The PDK used here is IHP SG13G2 with a modified .lib file: the timing, capacitance and power values were changed, while the .lef, .gds and wire RC files are unchanged. All results below are for the modified .lib, and differ from what the original PDK gives.

### config.mk
export PLATFORM = ihp-sg13g2
export DESIGN_NAME = imem_boot_loader
export DESIGN_NICKNAME = d
export VERILOG_FILES = /design/src/rtl/mips_pkg.sv /design/src/rtl/imem_boot_loader_byte_packer.sv /design/src/rtl/imem_boot_loader.sv
export SDC_FILE = /design/constraint.sdc
export NUM_CORES = 1
export LEC_CHECK = 0
export ABC_AREA = 1
export BUFFER_PORTS_ARGS = -buffer_cell sg13g2_buf_2
export CAP_MARGIN = 20
export CORE_ASPECT_RATIO = 0.5
export CORE_MARGIN = 24
export CORE_UTILIZATION = 60
export DETAILED_ROUTE_END_ITERATION = 6
export GPL_TIMING_DRIVEN = 0
export HOLD_SLACK_MARGIN = 0.15
export LIB_FILES = /design/modified/sg13g2_stdcell_typ_1p20V_25C.lib
export PLACE_DENSITY_LB_ADDON = 0.3
export SLEW_MARGIN = 20
export SYNTH_ARGS = -nofsm -noshare
export SYNTH_HDL_FRONTEND = slang
export SYNTH_SLANG_ARGS = --single-unit
### constraint.sdc
create_clock -name clk -period 3.1 [get_ports clk]
set_input_delay 0.31 -clock clk [delete_from_list [all_inputs] [get_ports clk]]
set_output_delay 0.31 -clock clk [all_outputs]
set_load 0.1 [all_outputs]
### src/rtl/mips_pkg.sv
// Shared definitions for the single-cycle MIPS core, its instruction memory
// and the boot loader that fills that memory before the core runs.
package mips_pkg;

    localparam int IMEM_DEPTH     = 64;
    localparam int IMEM_AW        = 6;
    localparam int BYTES_PER_WORD = 4;

    typedef enum logic [2:0] {
        ST_IDLE,
        ST_LOAD,
        ST_CHECK,
        ST_DONE,
        ST_ERROR
    } loader_state_e;

endpackage

### src/rtl/imem_boot_loader_byte_packer.sv
// byte_packer_4x8: assembles four stream bytes into one big-endian word and
// flags the cycle in which the fourth byte arrives.
module byte_packer_4x8
    import mips_pkg::*;
(
    input  logic        clk,
    input  logic        rst,
    input  logic        clear_i,
    input  logic        byte_valid_i,
    input  logic [7:0]  byte_data_i,
    output logic [31:0] word_o,
    output logic        word_done_o
);

    logic [23:0] shift_q, shift_d;
    logic [1:0]  cnt_q, cnt_d;

    // The fourth byte is never stored; it completes the word combinationally.
    always_comb begin
        shift_d     = shift_q;
        cnt_d       = cnt_q;
        word_done_o = 1'b0;
        word_o      = {shift_q, byte_data_i};
        if (clear_i) begin
            shift_d = '0;
            cnt_d   = '0;
        end else if (byte_valid_i) begin
            if (cnt_q == 2'(BYTES_PER_WORD - 1)) begin
                word_done_o = 1'b1;
                cnt_d       = '0;
            end else begin
                shift_d = {shift_q[15:0], byte_data_i};
                cnt_d   = cnt_q + 2'd1;
            end
        end
    end

    always_ff @(posedge clk or posedge rst) begin
        if (rst) begin
            shift_q <= '0;
            cnt_q   <= '0;
        end else begin
            shift_q <= shift_d;
            cnt_q   <= cnt_d;
        end
    end

endmodule

### src/rtl/imem_boot_loader.sv
// Instruction memory boot loader: fills imem from a header+payload byte stream
// and holds the core in reset until done. Optional trailing XOR checksum byte
// is enabled by defining IMEM_LOAD_CHECKSUM_EN.
module imem_boot_loader
    import mips_pkg::*;
#(
    parameter int DEPTH = IMEM_DEPTH,
    parameter int AW    = IMEM_AW
) (
    input  logic          clk,
    input  logic          rst,
    input  logic          in_valid,
    input  logic [7:0]    in_data,
    output logic          in_ready,
    input  logic          start,
    output logic          imem_we,
    output logic [AW-1:0] imem_wa,
    output logic [31:0]   imem_wd,
    output logic          cpu_rst,
    output logic          done,
    output logic          error
);

    loader_state_e state_q;
    logic [AW:0]   wordCount_q;
    logic [AW:0]   wordIdx_q;
    logic          inReady_q;
    logic          imemWe_q;
    logic [AW-1:0] imemWa_q;
    logic [31:0]   imemWd_q;
    logic          cpuRst_q;
    logic          done_q;
    logic          error_q;
`ifdef IMEM_LOAD_CHECKSUM_EN
    logic [7:0]    csum_q;
`endif

    logic        accept;
    logic        headerBad;
    logic        lastWord;
    logic [31:0] packWord;
    logic        packDone;

    assign accept    = in_valid & inReady_q;
    assign headerBad = (in_data == 8'd0) || (in_data > 8'(DEPTH));
    assign lastWord  = (wordIdx_q == (wordCount_q - (AW+1)'(1)));

    byte_packer_4x8 u_packer (
        .clk          (clk),
        .rst          (rst),
        .clear_i      (accept && (state_q == ST_IDLE)),
        .byte_valid_i (accept && (state_q == ST_LOAD)),
        .byte_data_i  (in_data),
        .word_o       (packWord),
        .word_done_o  (packDone)
    );

    // done/cpu_rst follow the DONE state by one cycle when entered from LOAD,
    // so the core is released only after the final write has landed.
    always_ff @(posedge clk or posedge rst) begin
        if (rst) begin
            state_q     <= ST_IDLE;
            wordCount_q <= '0;
            wordIdx_q   <= '0;
            inReady_q   <= 1'b1;
            imemWe_q    <= 1'b0;
            imemWa_q    <= '0;
            imemWd_q    <= '0;
            cpuRst_q    <= 1'b1;
            done_q      <= 1'b0;
            error_q     <= 1'b0;
`ifdef IMEM_LOAD_CHECKSUM_EN
            csum_q      <= '0;
`endif
        end else begin
            imemWe_q <= 1'b0;
            case (state_q)
                ST_IDLE: begin
                    if (accept) begin
                        if (headerBad) begin
                            state_q   <= ST_ERROR;
                            error_q   <= 1'b1;
                            inReady_q <= 1'b0;
                        end else begin
                            state_q     <= ST_LOAD;
                            wordCount_q <= in_data[AW:0];
                            wordIdx_q   <= '0;
`ifdef IMEM_LOAD_CHECKSUM_EN
                            csum_q      <= '0;
`endif
                        end
                    end
                end
                ST_LOAD: begin
`ifdef IMEM_LOAD_CHECKSUM_EN
                    if (accept) begin
                        csum_q <= csum_q ^ in_data;
                    end
`endif
                    if (packDone) begin
                        imemWe_q  <= 1'b1;
                        imemWa_q  <= wordIdx_q[AW-1:0];
                        imemWd_q  <= packWord;
                        wordIdx_q <= wordIdx_q + (AW+1)'(1);
                        if (lastWord) begin
`ifdef IMEM_LOAD_CHECKSUM_EN
                            state_q   <= ST_CHECK;
`else
                            state_q   <= ST_DONE;
                            inReady_q <= 1'b0;
`endif
                        end
                    end
                end
`ifdef IMEM_LOAD_CHECKSUM_EN
                ST_CHECK: begin
                    if (accept) begin
                        inReady_q <= 1'b0;
                        if (in_data == csum_q) begin
                            state_q  <= ST_DONE;
                            done_q   <= 1'b1;
                            cpuRst_q <= 1'b0;
                        end else begin
                            state_q <= ST_ERROR;
                            error_q <= 1'b1;
                        end
                    end
                end
`endif
                ST_DONE: begin
                    if (start) begin
                        state_q   <= ST_IDLE;
                        done_q    <= 1'b0;
                        cpuRst_q  <= 1'b1;
                        inReady_q <= 1'b1;
                    end else begin
                        done_q   <= 1'b1;
                        cpuRst_q <= 1'b0;
                    end
                end
                ST_ERROR: begin
                    if (start) begin
                        state_q   <= ST_IDLE;
                        error_q   <= 1'b0;
                        inReady_q <= 1'b1;
                    end
                end
                default: begin
                    state_q <= ST_IDLE;
                end
            endcase
        end
    end

    assign in_ready = inReady_q;
    assign imem_we  = imemWe_q;
    assign imem_wa  = imemWa_q;
    assign imem_wd  = imemWd_q;
    assign cpu_rst  = cpuRst_q;
    assign done     = done_q;
    assign error    = error_q;

endmodule

### ihp-sg13g2_excerpts/config.mk
# Some lines of ihp-sg13g2/config.mk
# A value set with ?= is a default, which the design's own settings replace.
export DONT_USE_CELLS += \
sg13g2_lgcp_1 \
sg13g2_sighold \
sg13g2_slgcp_1 \
sg13g2_dfrbp_2
export MIN_ROUTING_LAYER    ?= Metal2
export MAX_ROUTING_LAYER    ?= Metal5
### ihp-sg13g2_excerpts/tech.lef
# Some lines of ihp-sg13g2/lef/sg13g2_tech.lef
LAYER Metal1
  TYPE ROUTING ;
  DIRECTION HORIZONTAL ;
  PITCH 0.42 ;
  WIDTH 0.16 ;
END Metal1
LAYER Metal2
  TYPE ROUTING ;
  DIRECTION VERTICAL ;
  PITCH 0.48 ;
  WIDTH 0.20 ;
END Metal2
LAYER Metal3
  TYPE ROUTING ;
  DIRECTION HORIZONTAL ;
  PITCH 0.42 ;
  WIDTH 0.20 ;
END Metal3
LAYER Metal4
  TYPE ROUTING ;
  DIRECTION VERTICAL ;
  PITCH 0.48 ;
  WIDTH 0.20 ;
END Metal4
LAYER Metal5
  TYPE ROUTING ;
  DIRECTION HORIZONTAL ;
  PITCH 0.42 ;
  WIDTH 0.20 ;
END Metal5
# Some lines of ihp-sg13g2/lef/sg13g2_stdcell.lef
SITE CoreSite
  CLASS CORE ;
  SIZE 0.48 BY 3.78 ;
END CoreSite
### ihp-sg13g2_excerpts/setRC.tcl
# Some lines of ihp-sg13g2/setRC.tcl
# Resistance in kohm and capacitance in pF, per um of wire. Final timing uses extracted values instead.
set_layer_rc -layer Metal2 -resistance 2.53519E-03 -capacitance 1.69121E-04
set_layer_rc -layer Metal3 -resistance 1.54329E-03 -capacitance 1.82832E-04
set_layer_rc -layer Metal4 -resistance 6.31424E-04 -capacitance 1.66454E-04
set_layer_rc -layer Metal5 -resistance 6.84051E-04 -capacitance 8.57431E-05
set_wire_rc -signal -resistance 2.07259E-03 -capacitance 1.73072E-04
set_wire_rc -clock -resistance 2.48603E-03 -capacitance 1.44812E-04
### ihp-sg13g2_excerpts/modified/cells.lib
/* modified .lib (not the original values) */
/* An excerpt, not the whole library; the values are the modified ones that the flow read. It holds,
   for a selection of cell families, the type with the most total area after synthesis. Some cells
   of the worst setup path after synthesis are included. Some of that path's arcs have their delay
   table, with only the index points near the path's slews and loads. Where several tables fit an
   arc's edges, the slowest sets its delay; tables that set no delay on this path are left out.
   Further tables are examples, with their first few index points only. Everything else is left out.
   */
/* /design/modified/sg13g2_stdcell_typ_1p20V_25C.lib (modified) */
library (sg13g2_stdcell_typ_1p20V_25C) {
  delay_model : table_lookup;
  capacitive_load_unit (1,pf);
  leakage_power_unit : "1pW";
  time_unit : "1ns";
  voltage_unit : "1V";
  input_threshold_pct_fall : 50;
  input_threshold_pct_rise : 50;
  nom_voltage : 1.2;
  output_threshold_pct_fall : 50;
  output_threshold_pct_rise : 50;
  slew_lower_threshold_pct_fall : 20;
  slew_lower_threshold_pct_rise : 20;
  slew_upper_threshold_pct_fall : 80;
  slew_upper_threshold_pct_rise : 80;
  power_lut_template (POWER_7x7ds1) {
    variable_1 : input_transition_time;
    variable_2 : total_output_net_capacitance;
  }
  lu_table_template (TIMING_DELAY_7x7ds1) {
    variable_1 : input_net_transition;
    variable_2 : total_output_net_capacitance;
  }
  power_lut_template (passive_POWER_7x1ds1) {
    variable_1 : input_transition_time;
  }
  cell (sg13g2_a21oi_1) {
    area : 9.072;
    cell_leakage_power : 130.504;
    pin (Y) {
      direction : "output";
      function : "!((A1*A2)+B1)";
      max_capacitance : 0.3;
      timing () {
        related_pin : "A1";
        timing_sense : negative_unate;
        timing_type : combinational;
        cell_rise (TIMING_DELAY_7x7ds1) {
          index_1 ("0.0186, 0.0966, 0.174");
          index_2 ("0.001, 0.0234, 0.039");
          values ( \
            "0.0394046, 0.150111, 0.225738", \
            "0.0610242, 0.177376, 0.25336", \
            "0.0728587, 0.2003, 0.27725" \
          );
        }
      }
      internal_power () {
        related_pin : "B1";
        rise_power (POWER_7x7ds1) {
          index_1 ("0.0186, 0.0966");
          index_2 ("0.001, 0.0234");
          values ( \
            "0.00167563, 0.00200996", \
            "0.00163122, 0.00182401" \
          );
        }
      }
    }
    pin (A1) {
      direction : "input";
      capacitance : 0.00397837;
      rise_capacitance : 0.00394141;
      fall_capacitance : 0.00401533;
    }
    pin (A2) {
      direction : "input";
      capacitance : 0.00402533;
      rise_capacitance : 0.00408648;
      fall_capacitance : 0.00396417;
    }
    pin (B1) {
      direction : "input";
      capacitance : 0.00379934;
      rise_capacitance : 0.00389242;
      fall_capacitance : 0.00370628;
    }
  }
  cell (sg13g2_buf_2) {
    area : 9.072;
    cell_leakage_power : 176.099;
    pin (X) {
      direction : "output";
      function : "A";
      max_capacitance : 0.6;
      timing () {
        related_pin : "A";
        timing_sense : positive_unate;
        timing_type : combinational;
        cell_rise (TIMING_DELAY_7x7ds1) {
          index_1 ("0.0186, 0.0966, 0.174");
          index_2 ("0.001, 0.0468");
          values ( \
            "0.044294, 0.0996996", \
            "0.0738716, 0.130131", \
            "0.0930091, 0.150439" \
          );
        }
      }
    }
    pin (A) {
      direction : "input";
      capacitance : 0.00243591;
      rise_capacitance : 0.00247659;
      fall_capacitance : 0.00239523;
    }
  }
  cell (sg13g2_dfrbpq_1) {
    area : 48.9888;
    cell_leakage_power : 1021.03;
    pin (Q) {
      direction : "output";
      function : "IQ";
      max_capacitance : 0.3;
      timing () {
        related_pin : "CLK";
        timing_sense : non_unate;
        timing_type : rising_edge;
        cell_rise (TIMING_DELAY_7x7ds1) {
          index_1 ("0.0186, 0.0966, 0.174");
          index_2 ("0.001, 0.0234, 0.039");
          values ( \
            "0.139118, 0.197185, 0.235736", \
            "0.172556, 0.231135, 0.269789", \
            "0.195401, 0.253873, 0.292517" \
          );
        }
      }
    }
    pin (CLK) {
      direction : "input";
      capacitance : 0.00296356;
      rise_capacitance : 0.0031772;
      fall_capacitance : 0.0027143;
      internal_power () {
        rise_power (passive_POWER_7x1ds1) {
          index_1 ("0.0186, 0.0966");
          values ( \
            "0.00563387, 0.00543685" \
          );
        }
      }
    }
    pin (D) {
      direction : "input";
      capacitance : 0.00151899;
      rise_capacitance : 0.0015082;
      fall_capacitance : 0.0015298;
    }
    pin (RESET_B) {
      direction : "input";
      capacitance : 0.00544273;
      rise_capacitance : 0.00545335;
      fall_capacitance : 0.00543387;
    }
    ff (IQ,IQN) {
      clear : "RESET_B'";
      clocked_on : "CLK";
      next_state : "D";
    }
  }
  cell (sg13g2_inv_1) {
    area : 5.4432;
    cell_leakage_power : 69.3035;
    pin (Y) {
      direction : "output";
      function : "!(A)";
      max_capacitance : 0.3;
      timing () {
        related_pin : "A";
        timing_sense : negative_unate;
        timing_type : combinational;
        cell_rise (TIMING_DELAY_7x7ds1) {
          index_1 ("0.0186, 0.0966");
          index_2 ("0.001, 0.0234, 0.039");
          values ( \
            "0.0201534, 0.083199, 0.125574", \
            "0.0390367, 0.124831, 0.168895" \
          );
        }
      }
    }
    pin (A) {
      direction : "input";
      capacitance : 0.00367034;
      rise_capacitance : 0.00373658;
      fall_capacitance : 0.00360411;
    }
  }
  cell (sg13g2_mux2_1) {
    area : 18.144;
    cell_leakage_power : 468.044;
    pin (X) {
      direction : "output";
      function : "(!S*A0)+(S*A1)";
      max_capacitance : 0.3;
      timing () {
        related_pin : "A0";
        timing_sense : positive_unate;
        timing_type : combinational;
        cell_rise (TIMING_DELAY_7x7ds1) {
          index_1 ("0.0186, 0.0966");
          index_2 ("0.001, 0.0234");
          values ( \
            "0.0964255, 0.182619", \
            "0.13977, 0.226369" \
          );
        }
      }
    }
    pin (A0) {
      direction : "input";
      capacitance : 0.00250249;
      rise_capacitance : 0.00254071;
      fall_capacitance : 0.00246427;
    }
    pin (A1) {
      direction : "input";
      capacitance : 0.00259615;
      rise_capacitance : 0.00263421;
      fall_capacitance : 0.00255809;
    }
    pin (S) {
      direction : "input";
      capacitance : 0.00454528;
      rise_capacitance : 0.00458693;
      fall_capacitance : 0.00450363;
    }
  }
  cell (sg13g2_nand2_1) {
    area : 7.2576;
    cell_leakage_power : 74.746;
    pin (Y) {
      direction : "output";
      function : "!(A*B)";
      max_capacitance : 0.3;
      timing () {
        related_pin : "A";
        timing_sense : negative_unate;
        timing_type : combinational;
        cell_fall (TIMING_DELAY_7x7ds1) {
          index_1 ("0.0186, 0.0966");
          index_2 ("0.001, 0.0234, 0.039");
          values ( \
            "0.0235165, 0.0968308, 0.146549", \
            "0.0412863, 0.129167, 0.179538" \
          );
        }
      }
    }
    pin (A) {
      direction : "input";
      capacitance : 0.0040403;
      rise_capacitance : 0.0040987;
      fall_capacitance : 0.00398191;
    }
    pin (B) {
      direction : "input";
      capacitance : 0.00416937;
      rise_capacitance : 0.00433444;
      fall_capacitance : 0.00400428;
    }
  }
  cell (sg13g2_nand4_1) {
    area : 10.8864;
    pin (Y) {
      direction : "output";
      function : "!(A*B*C*D)";
      max_capacitance : 0.3;
      timing () {
        related_pin : "D";
        timing_sense : negative_unate;
        timing_type : combinational;
        cell_fall (TIMING_DELAY_7x7ds1) {
          index_1 ("0.0186, 0.0966");
          index_2 ("0.001, 0.0234");
          values ( \
            "0.0647059, 0.203494", \
            "0.0848593, 0.226188" \
          );
        }
      }
    }
    pin (A) {
      direction : "input";
      capacitance : 0.00401944;
      rise_capacitance : 0.00406346;
      fall_capacitance : 0.00397541;
    }
    pin (B) {
      direction : "input";
      capacitance : 0.00421448;
      rise_capacitance : 0.00434977;
      fall_capacitance : 0.00407917;
    }
    pin (C) {
      direction : "input";
      capacitance : 0.0042407;
      rise_capacitance : 0.00439379;
      fall_capacitance : 0.00408761;
    }
    pin (D) {
      direction : "input";
      capacitance : 0.00419908;
      rise_capacitance : 0.00436978;
      fall_capacitance : 0.00402839;
    }
  }
  cell (sg13g2_nor2_1) {
    area : 7.2576;
    cell_leakage_power : 131.848;
    pin (Y) {
      direction : "output";
      function : "!(A+B)";
      max_capacitance : 0.3;
      timing () {
        related_pin : "B";
        timing_sense : negative_unate;
        timing_type : combinational;
        cell_rise (TIMING_DELAY_7x7ds1) {
          index_1 ("0.0186, 0.0966");
          index_2 ("0.001, 0.0234");
          values ( \
            "0.0287094, 0.135986", \
            "0.0472378, 0.164582" \
          );
        }
        cell_fall (TIMING_DELAY_7x7ds1) {
          index_1 ("0.0186, 0.0966");
          index_2 ("0.001, 0.0234");
          values ( \
            "0.0177703, 0.0597299", \
            "0.0349892, 0.0970226" \
          );
        }
      }
      internal_power () {
        related_pin : "B";
        rise_power (POWER_7x7ds1) {
          index_1 ("0.0186, 0.0966");
          index_2 ("0.001, 0.0234, 0.039");
          values ( \
            "0.00197527, 0.00234472, 0.00234694", \
            "0.0019015, 0.00212074, 0.00215215" \
          );
        }
      }
    }
    pin (A) {
      direction : "input";
      capacitance : 0.00340556;
      rise_capacitance : 0.00337364;
      fall_capacitance : 0.00343748;
    }
    pin (B) {
      direction : "input";
      capacitance : 0.00326935;
      rise_capacitance : 0.0033519;
      fall_capacitance : 0.00318678;
    }
  }
  cell (sg13g2_o21ai_1) {
    area : 9.072;
    cell_leakage_power : 249.481;
    pin (Y) {
      direction : "output";
      function : "!((A1+A2)*B1)";
      max_capacitance : 0.3;
      timing () {
        related_pin : "B1";
        timing_sense : negative_unate;
        timing_type : combinational;
        when : "(!A1 * A2)";
        cell_rise (TIMING_DELAY_7x7ds1) {
          index_1 ("0.0186, 0.0966, 0.174");
          index_2 ("0.001, 0.0234");
          values ( \
            "0.0191342, 0.07582", \
            "0.0364942, 0.107497", \
            "0.045634, 0.133918" \
          );
        }
      }
    }
    pin (A1) {
      direction : "input";
      capacitance : 0.00472017;
      rise_capacitance : 0.00484985;
      fall_capacitance : 0.00459049;
    }
    pin (A2) {
      direction : "input";
      capacitance : 0.00467684;
      rise_capacitance : 0.00493856;
      fall_capacitance : 0.00441512;
    }
    pin (B1) {
      direction : "input";
      capacitance : 0.00449348;
      rise_capacitance : 0.00461947;
      fall_capacitance : 0.0043675;
    }
  }
  cell (sg13g2_or2_1) {
    area : 9.072;
    cell_leakage_power : 213.705;
    pin (X) {
      direction : "output";
      function : "(A+B)";
      max_capacitance : 0.3;
      timing () {
        related_pin : "A";
        timing_sense : positive_unate;
        timing_type : combinational;
        cell_rise (TIMING_DELAY_7x7ds1) {
          index_1 ("0.0186, 0.0966");
          index_2 ("0.001, 0.0234, 0.039");
          values ( \
            "0.040584, 0.0880855, 0.119357", \
            "0.0673419, 0.11522, 0.14653" \
          );
        }
      }
    }
    pin (A) {
      direction : "input";
      capacitance : 0.00254281;
      rise_capacitance : 0.00253308;
      fall_capacitance : 0.00255254;
    }
    pin (B) {
      direction : "input";
      capacitance : 0.00236603;
      rise_capacitance : 0.00241943;
      fall_capacitance : 0.00231263;
    }
  }
  cell (sg13g2_xnor2_1) {
    area : 14.5152;
    cell_leakage_power : 319.418;
    pin (Y) {
      direction : "output";
      function : "!(A^B)";
      max_capacitance : 0.3;
      timing () {
        related_pin : "A";
        timing_sense : non_unate;
        timing_type : combinational;
        cell_rise (TIMING_DELAY_7x7ds1) {
          index_1 ("0.0186, 0.0966");
          index_2 ("0.001, 0.0234");
          values ( \
            "0.055484, 0.190143", \
            "0.0835766, 0.222955" \
          );
        }
      }
    }
    pin (A) {
      direction : "input";
      capacitance : 0.00713967;
      rise_capacitance : 0.00718182;
      fall_capacitance : 0.00709752;
    }
    pin (B) {
      direction : "input";
      capacitance : 0.00646215;
      rise_capacitance : 0.0064892;
      fall_capacitance : 0.0064351;
    }
  }
}
(results with the modified .lib)
Word level (Yosys, flattened, before mapping)
Index checks and enable logic that the tools add are counted.
{"block": "word_totals", "register_bits": 86}
{"block": "classes", "addsub": 3, "order_cmp": 1, "n_eq_ne": 13, "muxes": 33, "bitwise_logic": 2, "reduce_logical": 17}
{"op": "$mux 24", "count": 3}
{"op": "$mux 7", "count": 3}
{"op": "$mux 1", "count": 15}
{"op": "$mux 3", "count": 5}
{"op": "$pmux 7 s2", "count": 1}
{"op": "$ne 2x2->1 const B", "count": 6}
{"op": "$reduce_and 4->1", "count": 3}
{"op": "$pmux 3 s3", "count": 1}
{"op": "$gt 8x7->1 const B", "count": 1}
{"op": "$logic_not 8->1", "count": 1}
{"op": "$add 7x1->7 const B", "count": 1}
{"op": "$eq 7x7->1", "count": 1}
{"op": "$sub 7x1->7 const B", "count": 1}
{"op": "$mux 2", "count": 3}
{"op": "$reduce_and 6->1", "count": 1}
{"op": "$reduce_bool 2->1", "count": 3}
{"op": "$ne 2x1->1 const B", "count": 2}
{"op": "$reduce_and 2->1", "count": 2}
{"op": "$eq 3x1->1 const B", "count": 1}
{"op": "$eq 3x2->1 const B", "count": 1}
{"op": "$eq 3x3->1 const B", "count": 1}
{"op": "$logic_not 3->1", "count": 1}
{"op": "$pmux 1 s3", "count": 1}
{"op": "$reduce_and 3->1", "count": 1}
{"op": "9 further kinds", "count": 10}

Longest topological paths before layout
{"block": "logic_depth", "word_depth": 6, "mapped_depth": 14}

Cells and area by module
A second synthesis with hierarchy kept.
{"block": "unflattened", "cells_unflattened": 403, "hier_area_um2": 7252.1}
{"mod": "imem_boot_loader", "instances": 1, "cells_each": 268, "area_per_inst_um2": 5009.5, "seq_area_each_um2": 2939.3}
{"mod": "byte_packer_4x8", "instances": 1, "cells_each": 135, "area_per_inst_um2": 2242.6, "seq_area_each_um2": 1273.7}

Worst setup path before layout
No wires, ideal clock.
{"block": "synth_timing", "path_type": "input -> register", "from": "in in_data[2]", "to": "reg wordIdx_q[2]", "arrival_ns": 0.996, "setup_slack_ns": 1.995, "cell_stages": 9, "path_cell_list": "inv_1 > nand4_1 > nor2_1 > nand2b_1 > nor2_1 > o21ai_1 > buf_2 > nand2_1 > o21ai_1"}
{"block": "synth_between", "elab_chain_cells": 4, "word_cells_on_any_way": 5, "cone_classes": "order compare: 1; eq/ne: 1; reduce/logical: 3"}
{"element": "start, declared", "line_no": "imem_boot_loader.sv:13", "rtl": "input logic [7:0] in_data,"}
{"element": "$gt 8x7->1 or $logic_not 8->1 (tied branches)", "line_no": "imem_boot_loader.sv:45", "rtl": "assign headerBad = (in_data == 8'd0) || (in_data > 8'(DEPTH));"}
{"element": "$logic_or 1x1->1 *", "line_no": "imem_boot_loader.sv:45"}
{"element": "$ne 2x2->1 (no line) *"}
{"element": "$reduce_and 4->1 (no line) *"}
{"element": "end signal, assigned", "line_no": "imem_boot_loader.sv:104", "rtl": "wordIdx_q <= wordIdx_q + (AW+1)'(1);"}
{"element": "end, declared", "line_no": "imem_boot_loader.sv:26", "rtl": "logic [AW:0] wordIdx_q;"}
Every way passes the cells marked *; elsewhere a longest branch is shown, timed or not.
A chain may end at the register's enable or synchronous reset.

Final worst setup path
{"block": "layout_timing", "from": "reg state_q[2]", "to": "reg imemWd_q[1], in the netlist imem_wd[1]"}
{"block": "layout_between", "elab_chain_cells": 5, "word_cells_on_any_way": 7, "cone_classes": "eq/ne: 1; mux: 2; reduce/logical: 4"}
{"element": "start, declared", "line_no": "imem_boot_loader.sv:24", "rtl": "loader_state_e state_q;"}
{"element": "start signal, assigned", "line_no": "imem_boot_loader.sv:62", "rtl": "state_q <= ST_IDLE;"}
{"element": "start signal, assigned", "line_no": "imem_boot_loader.sv:81", "rtl": "state_q <= ST_ERROR;"}
{"element": "start signal, assigned", "line_no": "imem_boot_loader.sv:85", "rtl": "state_q <= ST_LOAD;"}
{"element": "$eq 3x1->1", "line_no": "imem_boot_loader.sv:52, imem_boot_loader.sv:77"}
{"element": "$logic_and 1x1->1", "line_no": "imem_boot_loader.sv:52", "rtl": ".byte_valid_i (accept && (state_q == ST_LOAD)),"}
{"element": "$mux 1", "line_no": "imem_boot_loader_byte_packer.sv:27", "rtl": "end else if (byte_valid_i) begin"}
{"element": "$mux 1", "line_no": "imem_boot_loader_byte_packer.sv:24", "rtl": "if (clear_i) begin"}
{"element": "$reduce_and 2->1 (no line) *"}
{"element": "end signal, assigned", "line_no": "imem_boot_loader.sv:103", "rtl": "imemWd_q <= packWord;"}
{"element": "end, declared", "line_no": "imem_boot_loader.sv:30", "rtl": "logic [31:0] imemWd_q;"}
Marked as above.

Cells and area after synthesis, for the excerpt's cell types
{"cell_type": "dfrbpq_1", "count": 86, "area_um2": 4213.0}
{"cell_type": "nor2_1", "count": 69, "area_um2": 500.8}
{"cell_type": "a21oi_1", "count": 47, "area_um2": 426.4}
{"cell_type": "o21ai_1", "count": 44, "area_um2": 399.2}
{"cell_type": "nand2_1", "count": 50, "area_um2": 362.9}
{"cell_type": "inv_1", "count": 58, "area_um2": 315.7}
{"cell_type": "buf_2", "count": 8, "area_um2": 72.6}
{"cell_type": "mux2_1", "count": 1, "area_um2": 18.1}
{"cell_type": "xnor2_1", "count": 1, "area_um2": 14.5}
{"cell_type": "nand4_1", "count": 1, "area_um2": 10.9}
{"cell_type": "or2_1", "count": 1, "area_um2": 9.1}
{"cell_type": "other types (12)", "count": 59, "area_um2": 571.5}
{"cell_type": "total", "count": 425, "area_um2": 6914.6}

Slew, load and delay along the worst setup path after synthesis
No wires, ideal clock.
{"block": "synth_launch", "path_type": "input -> register", "input_arrival_ns": 0.3100}
{"cell_type": "inv_1", "pins": "A -> Y", "edge_in_out": "fall -> rise", "in_slew_ns": 0.0000, "fanout": 3, "output_load_pF": 0.0132, "cell_delay_ns": 0.0469}
{"cell_type": "nand4_1", "pins": "D -> Y", "edge_in_out": "rise -> fall", "in_slew_ns": 0.0563, "fanout": 2, "output_load_pF": 0.0072, "cell_delay_ns": 0.1132}
{"cell_type": "nor2_1", "pins": "B -> Y", "edge_in_out": "fall -> rise", "in_slew_ns": 0.0919, "fanout": 1, "output_load_pF": 0.0032, "cell_delay_ns": 0.0575}
{"cell_type": "nand2b_1", "pins": "A_N -> Y", "edge_in_out": "rise -> rise", "in_slew_ns": 0.0480, "fanout": 2, "output_load_pF": 0.0074, "cell_delay_ns": 0.0652}
{"cell_type": "nor2_1", "pins": "B -> Y", "edge_in_out": "rise -> fall", "in_slew_ns": 0.0378, "fanout": 3, "output_load_pF": 0.0121, "cell_delay_ns": 0.0452}
{"cell_type": "o21ai_1", "pins": "A2 -> Y", "edge_in_out": "fall -> rise", "in_slew_ns": 0.0406, "fanout": 5, "output_load_pF": 0.0181, "cell_delay_ns": 0.1378}
{"cell_type": "buf_2", "pins": "A -> X", "edge_in_out": "rise -> rise", "in_slew_ns": 0.1550, "fanout": 10, "output_load_pF": 0.0460, "cell_delay_ns": 0.1445}
{"cell_type": "nand2_1", "pins": "A -> Y", "edge_in_out": "rise -> fall", "in_slew_ns": 0.0821, "fanout": 1, "output_load_pF": 0.0044, "cell_delay_ns": 0.0508}
{"cell_type": "o21ai_1", "pins": "B1 -> Y", "edge_in_out": "fall -> rise", "in_slew_ns": 0.0379, "fanout": 1, "output_load_pF": 0.0015, "cell_delay_ns": 0.0248}
{"block": "synth_path_end", "arrival_ns": 0.9960, "required_time_ns": 2.9906, "setup_slack_ns": 1.9946}

(results with the modified .lib)
==> out/summary.txt <==
status: finished with violations
failing checks: max-fanout violations
drt first pass iters: 4
sequential share of power: 0.308
Vias: 3,191
dpl hpwl: 9790 um
first-pass GRT wire length: 21,800 um
Synth Net Count: 437
final setup fails: 0
relative slew slack: 0.914
cts hold-fix bufs: 0
Hold Crit Class: in -> reg
Ys Warns: 1
worst vdd ir: 0.00597 V
CP arrival: 1.64 ns
grt ovf: 0
skew final: 0.00690 ns
clk slew on worst S/H paths: 0.02 ns
slowest library cell on the worst path: nor2_2
share of cells above drive strength 1: 0.182
Clock H-tree levels: 4
RSZ-0062 raised after global routing: no
Tcrit/Tclk final: 0.498
diode count: 0
gr usage total: 0.0770
CP Launch Type: flop
Crit path depth: 10
Tap Cells: 0
min Tclk post-route: 1.54 ns
clk buf depth: 2
Peak Freq: 648 MHz
Netlist cell types: 23
leak pwr: 0.273 uW
largest net degree at the start of global routing: 17
buffers added on ports: 54
FF-to-FF End: imem_wd[1]$_DFFE_PP0P_
max cap viols: 0
Clk pwr share: 0.249
Synth-to-Final Area Change: 23.3%
gpl congestion: 0.480
flops & latches, synth: 86
worst-skew pair later-pin latency: 0.22 ns
clock buffer count from CTS: 17
root buffer cell: buf_8
Initial Utilization: 0.635
Die W: 200 um
CTS tree: built
worst setup path endpoint: imem_wd[1]$_DFFE_PP0P_
die extent in y: 124 um
Worst R2R Setup Slack: 1.56 ns
wire per inst: 25.2 um
post-CTS setup buffer count: 0
Internal: 2120 uW
Die ar.: 0.0248 sq mm
Mapped Area: 0.00691 sq mm
endpoints failing hold: 0
Worst Tran Pin Value: 0.216 ns
kind of end point of the critical path: flop
post-cts resize count: 0
r2r startpoint: state_q[2]$_DFFE_PP0P_
Power Dens Cells: 493 mW/mm^2
CP max stage delay: 0.18 ns
average size of a mapped cell: 16.3 sq um
antenna violations before repair: 0
crit path from: state_q[2]$_DFFE_PP0P_
post-DR vias/cell: 5.94
Power Total: 4210 uW
buffers and inverters on the worst path: 6
DRC viols: 0
P_sw: 2090 uW
switching share of power: 0.496
cell row count: 19
reg2reg path depth: 10
Slew Viols, Final: 0
Setup CP Type: reg -> reg
Gate power share: 0.443
fin nets: 541
Seq/Total Area, Yosys: 0.609
antenna-violating nets left: 0
Mapped Cells: 425
pins over their fanout limit: 1
CP required: 3.20 ns
vias in the first global route: 3,310
final wirelength: 13,500 um
critical-path cell list: inv_1 -> nand2_1 -> nor2_2 -> inv_2 -> nor3_2 -> buf_2 -> buf_1 -> buf_2 -> buf_1 -> a21oi_1
First DRT Iteration DRCs: 203
num ports: 55
area of the core: 0.0109 sq mm
clk sinks: 86
CP Max Fanout: 8
setup_tns: 0 ns
cell family with most CP delay: buffers and inverters
[synthesized netlist by cell type (all sizes together)]
master	n	area share
nor2b	3	0.0039
a21oi	47	0.062
nor3	6	0.0089
nand3b	1	0.0018
a22oi	2	0.0031
dfrbpq	86	0.61
mux2	1	0.0026
or2	1	0.0013
nand3	29	0.038
nand4	1	0.0016
buf	18	0.026
xnor2	1	0.0021
inv	60	0.048
nand2	50	0.052
nand2b	4	0.0052
nor2	70	0.074
o21ai	44	0.058
xor2	1	0.0021
[cell families (layout without fill, tap and decap cells)]
group / after synthesis / after routing / synth area share
flops: 86 / 86 / 0.609
compound gates: 93 / 93 / 0.123
mux: 1 / 1 / 0.00262
buf+inv: 78 / 190 / 0.0740
xor+xnor: 2 / 2 / 0.00420
simple gates: 165 / 165 / 0.187
[metal layers]
metal	track usage	vias up	routed length, um
Metal4	0	4	276
Metal3	0.121	71	5850
Metal2	0.195	1463	7380
Metal1	-	1653	-
Metal5	0	-	41
[metrics by stage]
step	hold slack, ns	cells	setup slack [ns]	instance area, sq um	util
final	0.220	537	1.56	8520	0.782
after floorplan	0.235	425	1.08	6910	-
after global placement	0.242	479	0.568	7400	0.680
after detailed placement	0.247	510	1.60	7630	0.700
after CTS	0.202	537	1.55	8520	0.782
after global routing	0.195	537	1.42	8520	0.782
[worst min-delay path by stage]
| stage | from | endpoint | slack (ns) | depth (start not counted) |
|---|---|---|---|---|
| floorplan | wordIdx_q[3]$_DFFE_PP0P_ | wordIdx_q[3]$_DFFE_PP0P_ | 0.23 | 2 |
| global placement | wordIdx_q[3]$_DFFE_PP0P_ | wordIdx_q[3]$_DFFE_PP0P_ | 0.24 | 2 |
| detailed placement | wordIdx_q[3]$_DFFE_PP0P_ | wordIdx_q[3]$_DFFE_PP0P_ | 0.25 | 2 |
| CTS | start | error$_DFFE_PP0P_ | 0.20 | 2 |
| global route | start | error$_DFFE_PP0P_ | 0.19 | 2 |
| finish | start | error$_DFFE_PP0P_ | 0.22 | 2 |
[flip-flops by register name (all words and copies together), names as in the netlist]
name and cells:
cpu_rst 1, done 1, error 1, imem_wa 6, imem_wd 32, imem_we 1, in_ready 1, state_q 3
u_packer.cnt_q 2, u_packer.shift_q 24, wordCount_q 7, wordIdx_q 7
[power by group through the flow]
| stage | Sequential [uW] | Combinational (uW) | Clock [uW] |
|---|---|---|---|
| after floorplan | 2150 | 603 | 0 |
| after global placement | 1280 | 1810 | 0 |
| after detailed placement | 1300 | 1850 | 0 |
| after CTS | 1300 | 1880 | 1060 |
| after global routing | 1340 | 1990 | 1110 |
| final | 1300 | 1860 | 1050 |
[placed cells by master, fill, tap and decap left out, drive strengths merged]
cell,netlist,final
buf,18,130
nor2b,3,3
nor2,70,70
nand3,29,29
inv,60,60
nand2b,4,4
or2,1,1
nand2,50,50
xor2,1,1
mux2,1,1
a22oi,2,2
nor3,6,6
nand3b,1,1
dfrbpq,86,86
o21ai,44,44
xnor2,1,1
a21oi,47,47
nand4,1,1
[cell type report]
type	instances	area [sq um]
Inverter	60	330
Clock buffer	27	894
Multi-Input combinational cell	261	2190
Buffer	18	181
Sequential cell	86	4210
Timing Repair Buffer	85	715
Fill cell	406	2370
[worst register-to-register path, stage delays in order, from the launching register on]
cell and delay [ns]:
dfrbpq_1 0.17, inv_1 0.10, nand2_1 0.09, nor2_2 0.18, inv_2 0.10, nor3_2 0.13
buf_2 0.11, buf_1 0.16, buf_2 0.12, buf_1 0.18, a21oi_1 0.10
Note: power is estimated with default switching activity, not from simulation.
